<file path="src/rtl/instruction_prefetch_queue.sv">
// instruction_prefetch_queue
//
// Fetch stage that feeds the single-cycle MIPS datapath. It issues word-aligned
// reads to a variable-latency instruction memory, with at most one request
// outstanding, and buffers each returned word with its PC in a DEPTH-entry FIFO.
// A redirect flushes the FIFO and restarts fetch. A response that was in flight
// at the time of the redirect is dropped when it arrives.
//
// Optional feature: define PREFETCH_BYPASS_EN to present a response
// combinationally in the cycle it arrives whenever the FIFO is empty.
//
// Ports:
//   clk, reset                 rising-edge clock, async active-high reset
//   redirect, redirect_pc      flush and restart fetch at redirect_pc (word-aligned)
//   imem_req, imem_addr        read request / word address to instruction memory
//   imem_ready                 memory accepts the request this cycle
//   imem_rvalid, imem_rdata    one-cycle response pulse and its data
//   instr_valid, instr,        head entry valid, its word and PC (both 0 when
//   instr_pc                   no entry is valid)
//   instr_ready                datapath consumes the head entry

module instruction_prefetch_queue #(
    parameter int unsigned DEPTH    = 4,
    parameter logic [31:0] RESET_PC = 32'h0040_0000
) (
    input  logic        clk,
    input  logic        reset,
    input  logic        redirect,
    input  logic [31:0] redirect_pc,
    output logic        imem_req,
    output logic [31:0] imem_addr,
    input  logic        imem_ready,
    input  logic        imem_rvalid,
    input  logic [31:0] imem_rdata,
    output logic        instr_valid,
    output logic [31:0] instr,
    output logic [31:0] instr_pc,
    input  logic        instr_ready
);

    localparam int unsigned PW = (DEPTH > 1) ? $clog2(DEPTH) : 1;
    localparam int unsigned CW = $clog2(DEPTH + 1);

    logic [31:0]   fetch_pc_q;
    logic [31:0]   req_pc_q;
    logic [CW-1:0] count_q;
    logic [PW-1:0] rd_ptr_q;
    logic [PW-1:0] wr_ptr_q;
    logic          inflight_q;
    logic          discard_q;
    logic [63:0]   mem_q [DEPTH];

    logic        rsp;
    logic        rsp_keep;
    logic        fifo_empty;
    logic        bypass;
    logic        push;
    logic        pop;
    logic        accept;
    logic [CW:0] occupancy;
    logic [63:0] head;

    always_comb begin
        rsp        = imem_rvalid && inflight_q;
        // A response is kept only if it is not stale and no redirect flushes it now.
        rsp_keep   = rsp && !discard_q && !redirect;
        fifo_empty = (count_q == '0);
`ifdef PREFETCH_BYPASS_EN
        bypass     = fifo_empty && rsp_keep;
`else
        bypass     = 1'b0;
`endif
        head        = mem_q[rd_ptr_q];
        instr_valid = !fifo_empty || bypass;
        instr       = 32'h0;
        instr_pc    = 32'h0;
        if (!fifo_empty) begin
            instr    = head[63:32];
            instr_pc = head[31:0];
        end else if (bypass) begin
            instr    = imem_rdata;
            instr_pc = req_pc_q;
        end

        pop  = !fifo_empty && instr_ready && !redirect;
        // A bypassed word consumed this cycle never occupies a FIFO slot.
        push = rsp_keep && !(bypass && instr_ready);

        // Counting the push that lands this cycle reserves room for the next response.
        occupancy = {1'b0, count_q} + {{CW{1'b0}}, push};
        imem_req  = !reset && !redirect && !(inflight_q && !imem_rvalid)
                    && (occupancy < (CW + 1)'(DEPTH));
        imem_addr = fetch_pc_q;
        accept    = imem_req && imem_ready;
    end

    always_ff @(posedge clk or posedge reset) begin
        if (reset) begin
            fetch_pc_q <= RESET_PC;
            req_pc_q   <= 32'h0;
            count_q    <= '0;
            rd_ptr_q   <= '0;
            wr_ptr_q   <= '0;
            inflight_q <= 1'b0;
            discard_q  <= 1'b0;
        end else begin
            if (accept) begin
                inflight_q <= 1'b1;
                fetch_pc_q <= fetch_pc_q + 32'd4;
                req_pc_q   <= fetch_pc_q;
            end else if (rsp) begin
                inflight_q <= 1'b0;
            end

            if (redirect) begin
                // imem_req is low during a redirect, so no accept competes here.
                fetch_pc_q <= {redirect_pc[31:2], 2'b00};
                count_q    <= '0;
                rd_ptr_q   <= '0;
                wr_ptr_q   <= '0;
                discard_q  <= inflight_q && !imem_rvalid;
            end else begin
                if (rsp && discard_q) begin
                    discard_q <= 1'b0;
                end
                if (push) begin
                    wr_ptr_q <= wr_ptr_q + PW'(1);
                end
                if (pop) begin
                    rd_ptr_q <= rd_ptr_q + PW'(1);
                end
                unique case ({push, pop})
                    2'b10:   count_q <= count_q + CW'(1);
                    2'b01:   count_q <= count_q - CW'(1);
                    default: count_q <= count_q;
                endcase
            end
        end
    end

    // Storage needs no reset; entries are only read while count_q covers them.
    always_ff @(posedge clk) begin
        if (push) begin
            mem_q[wr_ptr_q] <= {imem_rdata, req_pc_q};
        end
    end

endmodule
</file>
<file path="config.mk">
export PLATFORM = asap7
export DESIGN_NAME = instruction_prefetch_queue
export DESIGN_NICKNAME = d
export VERILOG_FILES = /design/src/rtl/instruction_prefetch_queue.sv
export SDC_FILE = /design/constraint.sdc
export NUM_CORES = 1
export LEC_CHECK = 0
export CAP_MARGIN = 10
export CORE_MARGIN = 1.5
export CORE_UTILIZATION = 55
export CORNER = BC
export CTS_CLUSTER_DIAMETER = 15
export DETAILED_ROUTE_END_ITERATION = 8
export DONT_BUFFER_PORTS = 1
export PLACE_DENSITY = 0.73
export RECOVER_POWER = 100
export SLEW_MARGIN = 20
export SYNTH_ARGS = -nofsm -noshare
export SYNTH_HDL_FRONTEND = slang
export SYNTH_SLANG_ARGS = --single-unit
</file>
<file path="constraint.sdc">
# times in ps, capacitances in fF
create_clock -name clk -period 1080 [get_ports clk]
set_clock_uncertainty 15 [all_clocks]
set_input_delay 216 -clock clk [delete_from_list [all_inputs] [get_ports clk]]
set_output_delay 216 -clock clk [all_outputs]
set_load 2 [all_outputs]
</file>
Yosys cells after proc, flatten, opt, wreduce, memory -nomap -nowiden
Memories as Yosys holds them, arrays and structs flattened.
Cells that the tools add are included.
- flip-flop bits (word level): 73
- bits in writable memories: 256
- input bits: 70
- logic and storage cells: 57
- memories kept: 1
- memory list (memory ; depth ; bits a word ; rd ports ; clocked after memory_dff ; write ports ; RTL line ; text):
    mem_q ; 4 ; 64 ; 1 ; 0 ; 1 ; 51 ; logic [63:0] mem_q [DEPTH];
- add/sub/neg operators: 6
- $lt $le $gt $ge: 1
- equal/unequal tests: 2
- muxes and demuxes: 16
- reductions and logical operators: 24
- operators by type and width (cell ; count):
    32-bit 2-to-1 mux ; 4
    32-bit by 3-bit adder with 32-bit output, second input constant ; 1
    1-bit logical AND ; 11
    2-bit nonzero test ; 5
    2-bit 2-to-1 mux ; 4
    1-bit logical NOT ; 6
    1-bit 2-to-1 mux ; 6
    3-bit one-hot mux with 2 select lines ; 1
    2-bit by 1-bit adder with 2-bit output, second input constant ; 2
    3-bit by 1-bit adder with 4-bit output ; 1
    4-bit by 3-bit < comparator with 1-bit output, second input constant ; 1
    3-bit by 1-bit adder with 3-bit output, second input constant ; 1
    3-bit logical NOT ; 1
    3-bit 2-to-1 mux ; 1
    3-bit nonzero test ; 1
    3-bit by 1-bit subtractor with 3-bit output, second input constant ; 1
    2-bit by 1-bit equality test with 1-bit output, second input constant ; 1
    2-bit equality test, second input constant ; 1

Depth between registers and ports, before layout
Gate-level depths: netlist of run 1.
- word-level depth: 9
- depth in mapped cells: 7

Least setup slack after synthesis of run 1
OpenSTA, ideal clock, no wires.
- path kind: input to register
- start point: input reset
- end point: register fetch_pc_q[9] (netlist: imem_addr[9])
- arrival: 528.0 ps
- path slack: 522.1 ps
- stages: 6
- buffers on the path: 1
- cells stage by stage: INVx1 > AND5x1 > AND2x2 > BUFx2 > AND5x1 > AO221x1
- longest elaborated chain between the ends: 6
- ends and longest elaborated chain (element ; RTL line ; text):
    start, declared ; 27 ; input logic reset,
    1-bit logical NOT (no line) ; n/a ;
    1-bit logical AND (2 in a row) ; 91 ; imem_req = !reset && !redirect && !(inflight_q && !imem_rvalid)
    1-bit logical AND ; 92 ; && (occupancy < (CW + 1)'(DEPTH));
    1-bit logical AND ; 94 ; accept = imem_req && imem_ready;
    2-bit nonzero test (no line) ; n/a ;
    end signal, assigned ; 109 ; fetch_pc_q <= fetch_pc_q + 32'd4;
    end signal, assigned ; 117 ; fetch_pc_q <= {redirect_pc[31:2], 2'b00};
    end, declared ; 44 ; logic [31:0] fetch_pc_q;
No other way between the ends.
A chain may end at the register's enable or synchronous reset.

Worst setup path after layout of run 1
- start point: input reset
- end point: register fetch_pc_q[26] (netlist: imem_addr[26])
Same word-level chain as after synthesis.

==> flow_metrics.py, run 1 <==
metrics = {
    "sta": {
        "fin_setup_tns_ps": 0,
        "tightest_slew_ps": 443,
        "max_freq_ghz": 1.54,
        "whs_ps": 21.5,
        "setup_viol": 0,
        "rsz0062_at_grt": "no",
        "period_minus_slack_ps": 648,
        "drv_slew": 186,
        "relSlewSlack_pct": -38.3,
        "timing.final.crit_share_pct": 60.0,
        "finalHoldViolations": 0,
    },
    "cts": {
        "clockBufferDepth": 3,
        "cts_buffers": 38,
        "root_buffer": "BUFx4",
        "clkTransAtPathRegs_ps": 12,
        "htreeDepth": 2,
        "postCtsHoldBufs": 0,
        "cts_tree": "done",
        "post_cts_resized": 0,
        "cts_setup_buffers": 0,
        "cts_sinks": 317,
        "clk_latency_ps": 76,
    },
    "yosys": {
        "syn-mean-instance-area_um2": 0.131,
        "synth.ff_latch_count": 317,
        "ys_seq_area_share_pct": 44.8,
        "synth.yosys.warnings": 1,
        "synth_cells": 1683,
        "netlist_area_um2": 220,
        "yosysUniqueCellTypes": 32,
    },
    "global_routing": {
        "grt_usage_pct": 10.2,
        "grt_max_degree": 126,
        "grt_pass1_wl_um": 6980,
        "grt_pass1_vias": 12900,
        "overflow": 0,
    },
    "drt": {
        "remaining_drc_errors": 0,
        "wl_m4_um": 606,
        "via_per_inst": 7.95,
        "firstDrtPassIters": 4,
        "m2_length_um": 1720,
        "ant_nets": 0,
        "wl_um": 4570,
        "wl_per_cell_um": 2.48,
        "drt-initial-drc-count": 366,
        "vias": 14700,
        "m3_length_um": 2100,
    },
    "final_layout": {
        "layout_commonest_cell": "NAND2x1",
        "utilization_pct": 58.0,
        "area_growth_pct": 3.80,
        "layout_common_cells": "NAND2x1, DFFHQNx1, OA21x2",
        "n_antenna_cell": 0,
        "drive_gt1_share_pct": 29.4,
        "fin_nets": 1742,
    },
    "min_path": {
        "hold_path_class": "flop to flop",
        "hold_path_depth": 1,
    },
    "placed_design": {
        "place_congestion": 0.543,
        "portBuffers": 0,
        "hpwlAfterDp_um": 2770,
    },
    "die": {
        "initial_core_util_pct": 55.9,
        "die_area_um2": 529,
        "core_area_um2": 394,
        "die_h_um": 23.0,
        "io_pins": 168,
        "rows": 73,
        "dieWidth_um": 23.0,
    },
    "worst_setup_path": {
        "path_class": "input port to flop",
        "startpoint": "reset",
        "crit_arrival_ps": 700,
        "endpoint": "imem_addr[26]",
        "r2r-start": "wr_ptr_q[1]",
        "worst-path-max-fanout": 70,
        "r2r_cells": 4,
        "critPathLaunchType": "input port",
        "cp.required_ps": 1132,
        "ff2ff_setup_slack_ps": 579,
        "end_kind": "flop",
        "rr_endpoint": "mem_q[2][32]",
    },
    "power_and_ir_drop": {
        "power_leakage_nw": 147,
        "cellPowerDensity_mw_per_mm2": 6220,
        "ir_drop_mv": 1.87,
    },
    "run": {
        "drv_cap": 3,
    },
    "run_status": {
        "status": "finished, violations left",
        "violations": "max-capacitance violations, max-slew violations",
    },
}
## critical path, stage by stage
cell and delay (ps):
INVx1 176, AND5x1 78, NAND2x1 29, BUFx2 47, BUFx2 59, AO22x1 38, OR3x1 21
## worst min-delay path by stage
stage	from	endpoint
final	mem_q[0][11]	mem_q[0][11]
after CTS	mem_q[0][11]	mem_q[0][11]
after global routing	mem_q[0][11]	mem_q[0][11]
after floorplan	mem_q[0][10]	mem_q[0][10]
after global placement	mem_q[2][19]	mem_q[2][19]
after detailed placement	mem_q[2][14]	mem_q[2][14]
## power by group
part           internal [W]  switching, W  total (W)
Sequential         0.000537     0.0000629   0.000600
Clock              0.000222      0.000162   0.000384
Combinational      0.000231      0.000204   0.000435
Total              0.000990      0.000430    0.00142
## cell usage after synthesis
master	count	area, um2
NAND2x1	250	21.9
DFFHQNx1	248	72.3
OA21x2	187	19.1
INVx1	172	7.52
BUFx2	133	9.70
OA211x2	131	15.3
AO21x1	123	10.8
AND2x2	78	6.82
AND3x1	72	6.30
DFFASRHQNx1	69	26.2
AOI21x1	61	7.12
NOR2x1	47	4.11
OR3x1	20	1.75
OR4x1	14	1.43
AND4x1	11	1.12
AO221x1	10	1.46
XNOR2x2	10	1.60
OR2x2	9	0.787
OR5x1	8	0.933
AND5x1	7	0.816
AO222x2	3	0.525
AO22x1	3	0.394
AO32x1	3	0.350
NOR3x1	3	0.481
OAI21x1	3	0.350
BUFx3	2	0.175
AO211x2	1	0.233
AOI221x1	1	0.204
BUFx6f	1	0.146
NAND3x1	1	0.160
TIEHIx1	1	0.0437
TIELOx1	1	0.0437
## sequential cells by signal, summed over array words and instances (netlist names)
register and count:
count_q 3, discard_q 1, inflight_q 1, wr_ptr_q 2, imem_addr 30, req_pc_q 30
mem_q 248, rd_ptr_q 2
## area by class of cell
class                      count  area (um2)
clock buffer                  63        9.56
timing repair buffer          14        1.17
tap                          146        4.26
fill                        2041         165
tie                           73        3.19
multi-input combinational   1056         104
inverter                     172        7.52
clock inverter                 4       0.292
sequential                   317        98.5
## cell families after synthesis
logic type	Yosys count	synth area share, %
buffers and inverters	308	7.97
and+or+nand+nor	520	21.2
AOI/OAI and AO/OA	526	25.3
other	2	0.0398
DFF	317	44.8
xor gates and xnor gates	10	0.729
## per-layer routing
layer	vias up	global-route usage (%)	share of wire (%)
M7	-	0	0
M6	0	0.116	0.11
M5	4	2.25	3.1
M4	138	4.68	13
M3	933	19.3	46
M2	8037	23.7	38
M1	5558	-	-
## metrics by stage
step / area (um2) / std cells / power, W / setup slack, ps
after global routing: 228 / 1845 / 0.00147 / 422
final: 228 / 1845 / 0.00142 / 432
after detailed placement: 219 / 1776 / 0.00103 / 511
after global placement: 219 / 1776 / 0.00103 / 512
after CTS: 229 / 1843 / 0.00141 / 515
after floorplan: 223 / 1754 / 0.000989 / 522
Note: power is estimated with default switching activity, not from simulation.
==> inputs of run 2 (changes only) <==
- PLACE_DENSITY: 0.73 -> 0.76
- clock period: 1080 -> 575 ps (I/O delays scaled with it)
==> flow_metrics.py, run 2 (synthesized netlist as in run 1, its figures left out) <==
metrics = {
    "run_status": {
        "status": "finished, violations left",
        "violations": "max-capacitance violations, max-slew violations",
    },
    "placed_design": {
        "hpwlAfterDp_um": 2850,
        "place_congestion": 0.561,
        "place_area_um2": 220,
        "dp.cells": 1782,
        "portBuffers": 0,
    },
    "worst_setup_path": {
        "startpoint": "rd_ptr_q[0]",
        "r2r-start": "count_q[1]",
        "crit_buf_inv": 1,
        "worst-path-max-fanout": 122,
        "end_kind": "output port",
        "crit_arrival_ps": 391,
        "critPathSlowestCell": "BUFx3",
        "crit_chain": "BUFx3 -> NAND2x1 -> OA211x2 -> OA21x2",
        "critPathLaunchType": "flop",
        "cpLargestDelayFamily": "buffers and inverters",
        "slowest_delay_ps": 93,
        "cp.required_ps": 445,
        "path_class": "flop to output port",
    },
    "sta": {
        "relSlewSlack_pct": -25.7,
        "timing.final.crit_share_pct": 90.6,
        "rsz0062_at_grt": "no",
        "period_minus_slack_ps": 521,
        "setup_viol": 0,
        "tightest_slew_ps": 402,
        "drv_slew": 61,
        "fin_setup_tns_ps": 0,
        "max_freq_ghz": 1.92,
        "finalHoldViolations": 0,
    },
    "global_routing": {
        "grt_max_degree": 123,
        "grt_pass1_vias": 13300,
        "grt_usage_pct": 10.1,
        "overflow": 0,
        "grt_pass1_wl_um": 7040,
    },
    "final_layout": {
        "largest_reg_flops": 248,
        "layout_common_cells": "NAND2x1, DFFHQNx1, OA21x2",
        "seq_area_um2": 98.5,
        "stdcell_area_um2": 228,
        "fin_nets": 1746,
        "fillers": 2074,
        "fin_cells": 1848,
        "n_antenna_cell": 0,
        "area_growth_pct": 3.66,
        "drive_gt1_share_pct": 29.6,
        "largest-register": "mem_q",
        "multi_input_area_um2": 104,
        "layout_commonest_cell": "NAND2x1",
    },
    "drt": {
        "remaining_drc_errors": 0,
        "drt-initial-drc-count": 414,
        "m2_length_um": 1650,
        "wl_um": 4540,
        "ant_nets": 0,
        "via_per_inst": 7.94,
        "m3_length_um": 2180,
        "wl_m4_um": 553,
        "vias": 14700,
        "firstDrtPassIters": 4,
        "wl_per_cell_um": 2.46,
    },
    "die": {
        "die_h_um": 23.0,
        "initial_core_util_pct": 55.9,
        "dieWidth_um": 23.0,
        "io_pins": 168,
        "die_area_um2": 529,
        "rows": 73,
        "core_area_um2": 394,
    },
    "power_and_ir_drop": {
        "cellPowerDensity_mw_per_mm2": 11400,
        "ir_drop_mv": 3.40,
        "p_comb_share_pct": 30.3,
        "finalPower_w": 0.00260,
        "swShare_pct": 31.1,
        "p_switching_w": 0.000808,
        "p_clk_share_pct": 26.0,
        "power_leakage_nw": 146,
        "intPower_w": 0.00179,
        "seq_power_share_pct": 43.6,
    },
    "cts": {
        "clkTransAtPathRegs_ps": 12,
        "post_cts_resized": 0,
        "cts_buffers": 38,
        "clockBufferDepth": 3,
        "htreeDepth": 2,
        "postCtsHoldBufs": 0,
        "cts_tree": "done",
        "clk_latency_ps": 76,
        "cts_setup_buffers": 0,
        "root_buffer": "BUFx4",
        "cts_sinks": 317,
    },
    "run": {
        "drv_cap": 2,
    },
    "min_path": {
        "min_from": "mem_q[0][28]",
        "hold_path_class": "flop to flop",
    },
}
==> run 2: cell count changes in the layout (fill, tap and decap cells not counted) <==
cell,change
NAND3x2,+1
BUFx2,+8
INVx1,+2
BUFx12,-3
NAND3x1,-1
NAND2x2,+1
BUFx8,-1
INVx3,-1
BUFx4f,-2
NAND2x1,-1
==> run 2: stage by stage <==
step	setup slack [ps]	hold slack (ps)	util, %
after global routing	46.2	21.0	57.9
after CTS	129	18.8	58.1
after floorplan	118	20.5	-
after global placement	164	21.2	55.8
after detailed placement	161	21.5	55.8
final	54.0	21.7	57.9
==> run 2: cell type report <==
class	instances	share of cell area (%)
Multi-Input combinational cell	1056	45.7
Sequential cell	317	43.2
Clock buffer	61	3.84
Inverter	172	3.30
Tap cell	146	1.87
Tie cell	73	1.40
Timing Repair Buffer	18	0.639
Clock inverter	5	0.134
==> run 2: worst paths after layout <==
path	cells after the start	end	slack (ps)
max	4	instr[6]	54
min in group asynchronous	2	imem_addr[21]	81
max reg2reg	4	imem_addr[17]	151
min reg2reg	1	mem_q[0][28]	22
min	1	mem_q[0][28]	22
max in group asynchronous	2	imem_addr[22]	391
==> run 2: per-layer routing <==
layer  vias up  GRT usage, %
M1        5564             -
M2        8099          22.0
M3         873          20.5
M4         129          4.36
M5           2          2.65
M6           0             0
M7           -             0
==> run 2: worst register-to-register path: cells and delay by family, from the launching register on <==
kind / cells / stage delay (ps)
simple gates: 2 / 241
compound gates: 2 / 85
flops: 1 / 66
==> run 2: power by group through the flow <==
stage / Sequential (W) / Clock [W] / Combinational (W)
2_1_floorplan: 0.00113 / 0 / 0.000726
3_3_place_gp: 0.00116 / 0 / 0.000787
3_5_place_dp: 0.00116 / 0 / 0.000793
4_1_cts: 0.00113 / 0.000680 / 0.000795
5_1_grt: 0.00114 / 0.000708 / 0.000828
6_report: 0.00113 / 0.000677 / 0.000788
==> inputs of run 3 (changes only) <==
- ABC_AREA: not set -> 1
- CORE_UTILIZATION: 55 -> 25
- PLACE_DENSITY: 0.76 -> not set
==> flow_metrics.py, run 3 <==
metrics = {
    "power_and_ir_drop": {
        "p_switching_w": 0.000866,
        "seq_power_share_pct": 43.6,
        "swShare_pct": 33.8,
        "p_clk_share_pct": 26.4,
        "power_leakage_nw": 134,
        "intPower_w": 0.00170,
        "ir_drop_mv": 3.41,
        "cellPowerDensity_mw_per_mm2": 10900,
        "p_comb_share_pct": 30.0,
    },
    "cts": {
        "clockBufferDepth": 3,
        "post_cts_resized": 0,
        "postCtsHoldBufs": 0,
        "htreeDepth": 1,
        "cts_setup_buffers": 0,
        "cts_sinks": 317,
        "cts_buffers": 20,
        "clkTransAtPathRegs_ps": 13,
        "root_buffer": "BUFx8",
        "clk_latency_ps": 71,
        "cts_tree": "done",
    },
    "yosys": {
        "synth_ff_type": "DFFHQNx1",
        "synth.yosys.warnings": 1,
        "synth.ff_latch_count": 317,
        "synth_cells": 1775,
        "async_flop_share_pct": 21.8,
        "ys_top_cells_by_count": "AO21x1, DFFHQNx1, NOR2x1",
        "ys_seq_area_share_pct": 43.5,
        "synth_largest_area_cell": "DFFHQNx1",
        "synth.most_common_cell": "AO21x1",
        "synth.area.top_cells": "DFFHQNx1, AO21x1, DFFASRHQNx1",
        "syn-mean-instance-area_um2": 0.128,
        "yosysUniqueCellTypes": 31,
        "netlist_area_um2": 227,
        "synth_top_area_share_pct": 31.9,
    },
    "drt": {
        "wl_per_cell_um": 2.43,
        "firstDrtPassIters": 4,
        "wl_um": 4950,
        "remaining_drc_errors": 0,
        "drt-initial-drc-count": 225,
        "vias": 14200,
        "via_per_inst": 7.00,
        "ant_nets": 0,
    },
    "sta": {
        "tightest_slew_ps": 405,
        "rsz0062_at_grt": "no",
        "max_freq_ghz": 1.95,
        "setup_viol": 0,
        "relSlewSlack_pct": -26.6,
        "finalHoldViolations": 0,
        "drv_slew": 268,
        "timing.final.crit_share_pct": 89.2,
        "period_minus_slack_ps": 513,
        "fin_setup_tns_ps": 0,
    },
    "placed_design": {
        "dp.cells": 1998,
        "place_congestion": 0.523,
        "hpwlAfterDp_um": 3250,
        "portBuffers": 0,
    },
    "run": {
        "drv_cap": 5,
    },
    "final_layout": {
        "layout_commonest_cell": "AO21x1",
        "drive_gt1_share_pct": 16.2,
        "fin_cells": 2034,
        "fillers": 3818,
        "fin_nets": 1813,
        "area_growth_pct": 3.91,
        "layout_common_cells": "AO21x1, DFFHQNx1, NOR2x1",
        "largest_reg_flops": 248,
        "n_antenna_cell": 0,
        "largest-register": "mem_q",
    },
    "die": {
        "io_pins": 168,
        "initial_core_util_pct": 25.1,
        "rows": 111,
        "dieWidth_um": 33.1,
        "die_area_mm2": 0.00110,
        "core_area_um2": 901,
        "die_h_um": 33.1,
    },
    "global_routing": {
        "overflow": 0,
        "grt_max_degree": 127,
        "grt-busiest-layer": "M2",
        "use_m3_pct": 10.3,
        "grt_pass1_wl_um": 7470,
        "grt_use_m2_pct": 12.2,
        "grt_pass1_vias": 13200,
        "grt_usage_pct": 5.29,
        "use_m4_pct": 2.31,
    },
    "worst_setup_path": {
        "crit_buf_inv": 1,
        "cp.required_ps": 445,
        "crit_chain": "BUFx2 -> AO21x1 -> AO21x1 -> AOI21x1",
        "critPathSlowestCell": "BUFx2",
        "cpLargestDelayFamily": "buffers and inverters",
        "end_kind": "output port",
        "worst-path-max-fanout": 126,
        "worst_path_most_repeated_cell": "AO21x1",
        "critPathLaunchType": "flop",
        "path_class": "flop to output port",
        "slowest_delay_ps": 121,
        "crit_arrival_ps": 383,
    },
    "min_path": {
        "hold_path_class": "input port to flop",
    },
    "run_status": {
        "status": "finished, violations left",
        "violations": "max-capacitance violations, max-slew violations",
    },
}
run 3: changes by cell type after synthesis, moves of 30 or more:
cell     delta
OA211x2   -131
OA21x2     -53
NOR2x1    +156
AND2x2     -47
AO21x2     +30
AOI21x1    +31
AND3x1     -67
AO21x1    +253
OAI21x1    +34
NAND2x1    -66
run 3: cell families (layout without fill, tap and decap cells):
| family | after synthesis | in the layout | synth area share, % |
|---|---|---|---|
| other | 2 | 73 | 0.0386 |
| AND/OR/NAND/NOR | 447 | 447 | 17.7 |
| buffers and inverters | 323 | 233 | 9.00 |
| XOR/XNOR | 17 | 17 | 1.20 |
| AO/OA/AOI/OAI | 669 | 669 | 28.5 |
| flip-flops | 317 | 317 | 43.5 |
run 3: power by group through the flow:
stage               clock, W  combinational (W)  sequential, W
floorplan                  0           0.000747        0.00109
CTS                 0.000690           0.000773        0.00112
global placement           0           0.000765        0.00114
finish              0.000678           0.000770        0.00112
global route        0.000714           0.000821        0.00112
detailed placement         0           0.000770        0.00114
run 3: path summary, 6_finish.rpt:
check / start / to / slack [ps] / cells past startpoint
min in group asynchronous: reset / req_pc_q[3] / 79 / 2
max in group asynchronous: reset / imem_addr[22] / 363 / 2
worst max-delay path: rd_ptr_q[0] / instr[3] / 62 / 4
worst min register to register: mem_q[3][47] / mem_q[3][47] / 29 / 2
worst max register to register: inflight_q / req_pc_q[30] / 124 / 8
worst min-delay path: redirect_pc[2] / imem_addr[2] / 29 / 2
run 3: routing by layer:
layer	part of all wire, %	vias up	routed length (um)
M6	0	0	0
M3	46	758	2290
M7	0	-	0
M5	2.6	2	127
M4	12	113	577
M2	40	7801	1960
M1	-	5571	-
run 3: final cells by class:
cell class / instances / area, um2 / area share (%)
Inverter: 171 / 7.60 / 3.23
Clock buffer: 26 / 7.03 / 2.99
Tap cell: 278 / 8.11 / 3.44
Multi-Input combinational cell: 1133 / 107 / 45.6
Timing Repair Buffer: 27 / 2.13 / 0.904
Clock inverter: 9 / 1.44 / 0.613
Sequential cell: 317 / 98.5 / 41.8
Tie cell: 73 / 3.19 / 1.36
run 3: per-stage QoR:
stage / util (%) / power (W) / area [um2] / hold slack, ps / setup WS (ps)
2_1_floorplan: - / 0.00183 / 230 / 28.3 / 112
3_3_place_gp: 25.3 / 0.00191 / 228 / 29.0 / 188
3_5_place_dp: 25.3 / 0.00191 / 228 / 29.0 / 186
4_1_cts: 26.2 / 0.00258 / 236 / 22.4 / 115
5_1_grt: 26.1 / 0.00266 / 235 / 24.2 / 48.6
6_report: 26.1 / 0.00256 / 235 / 28.7 / 62.3
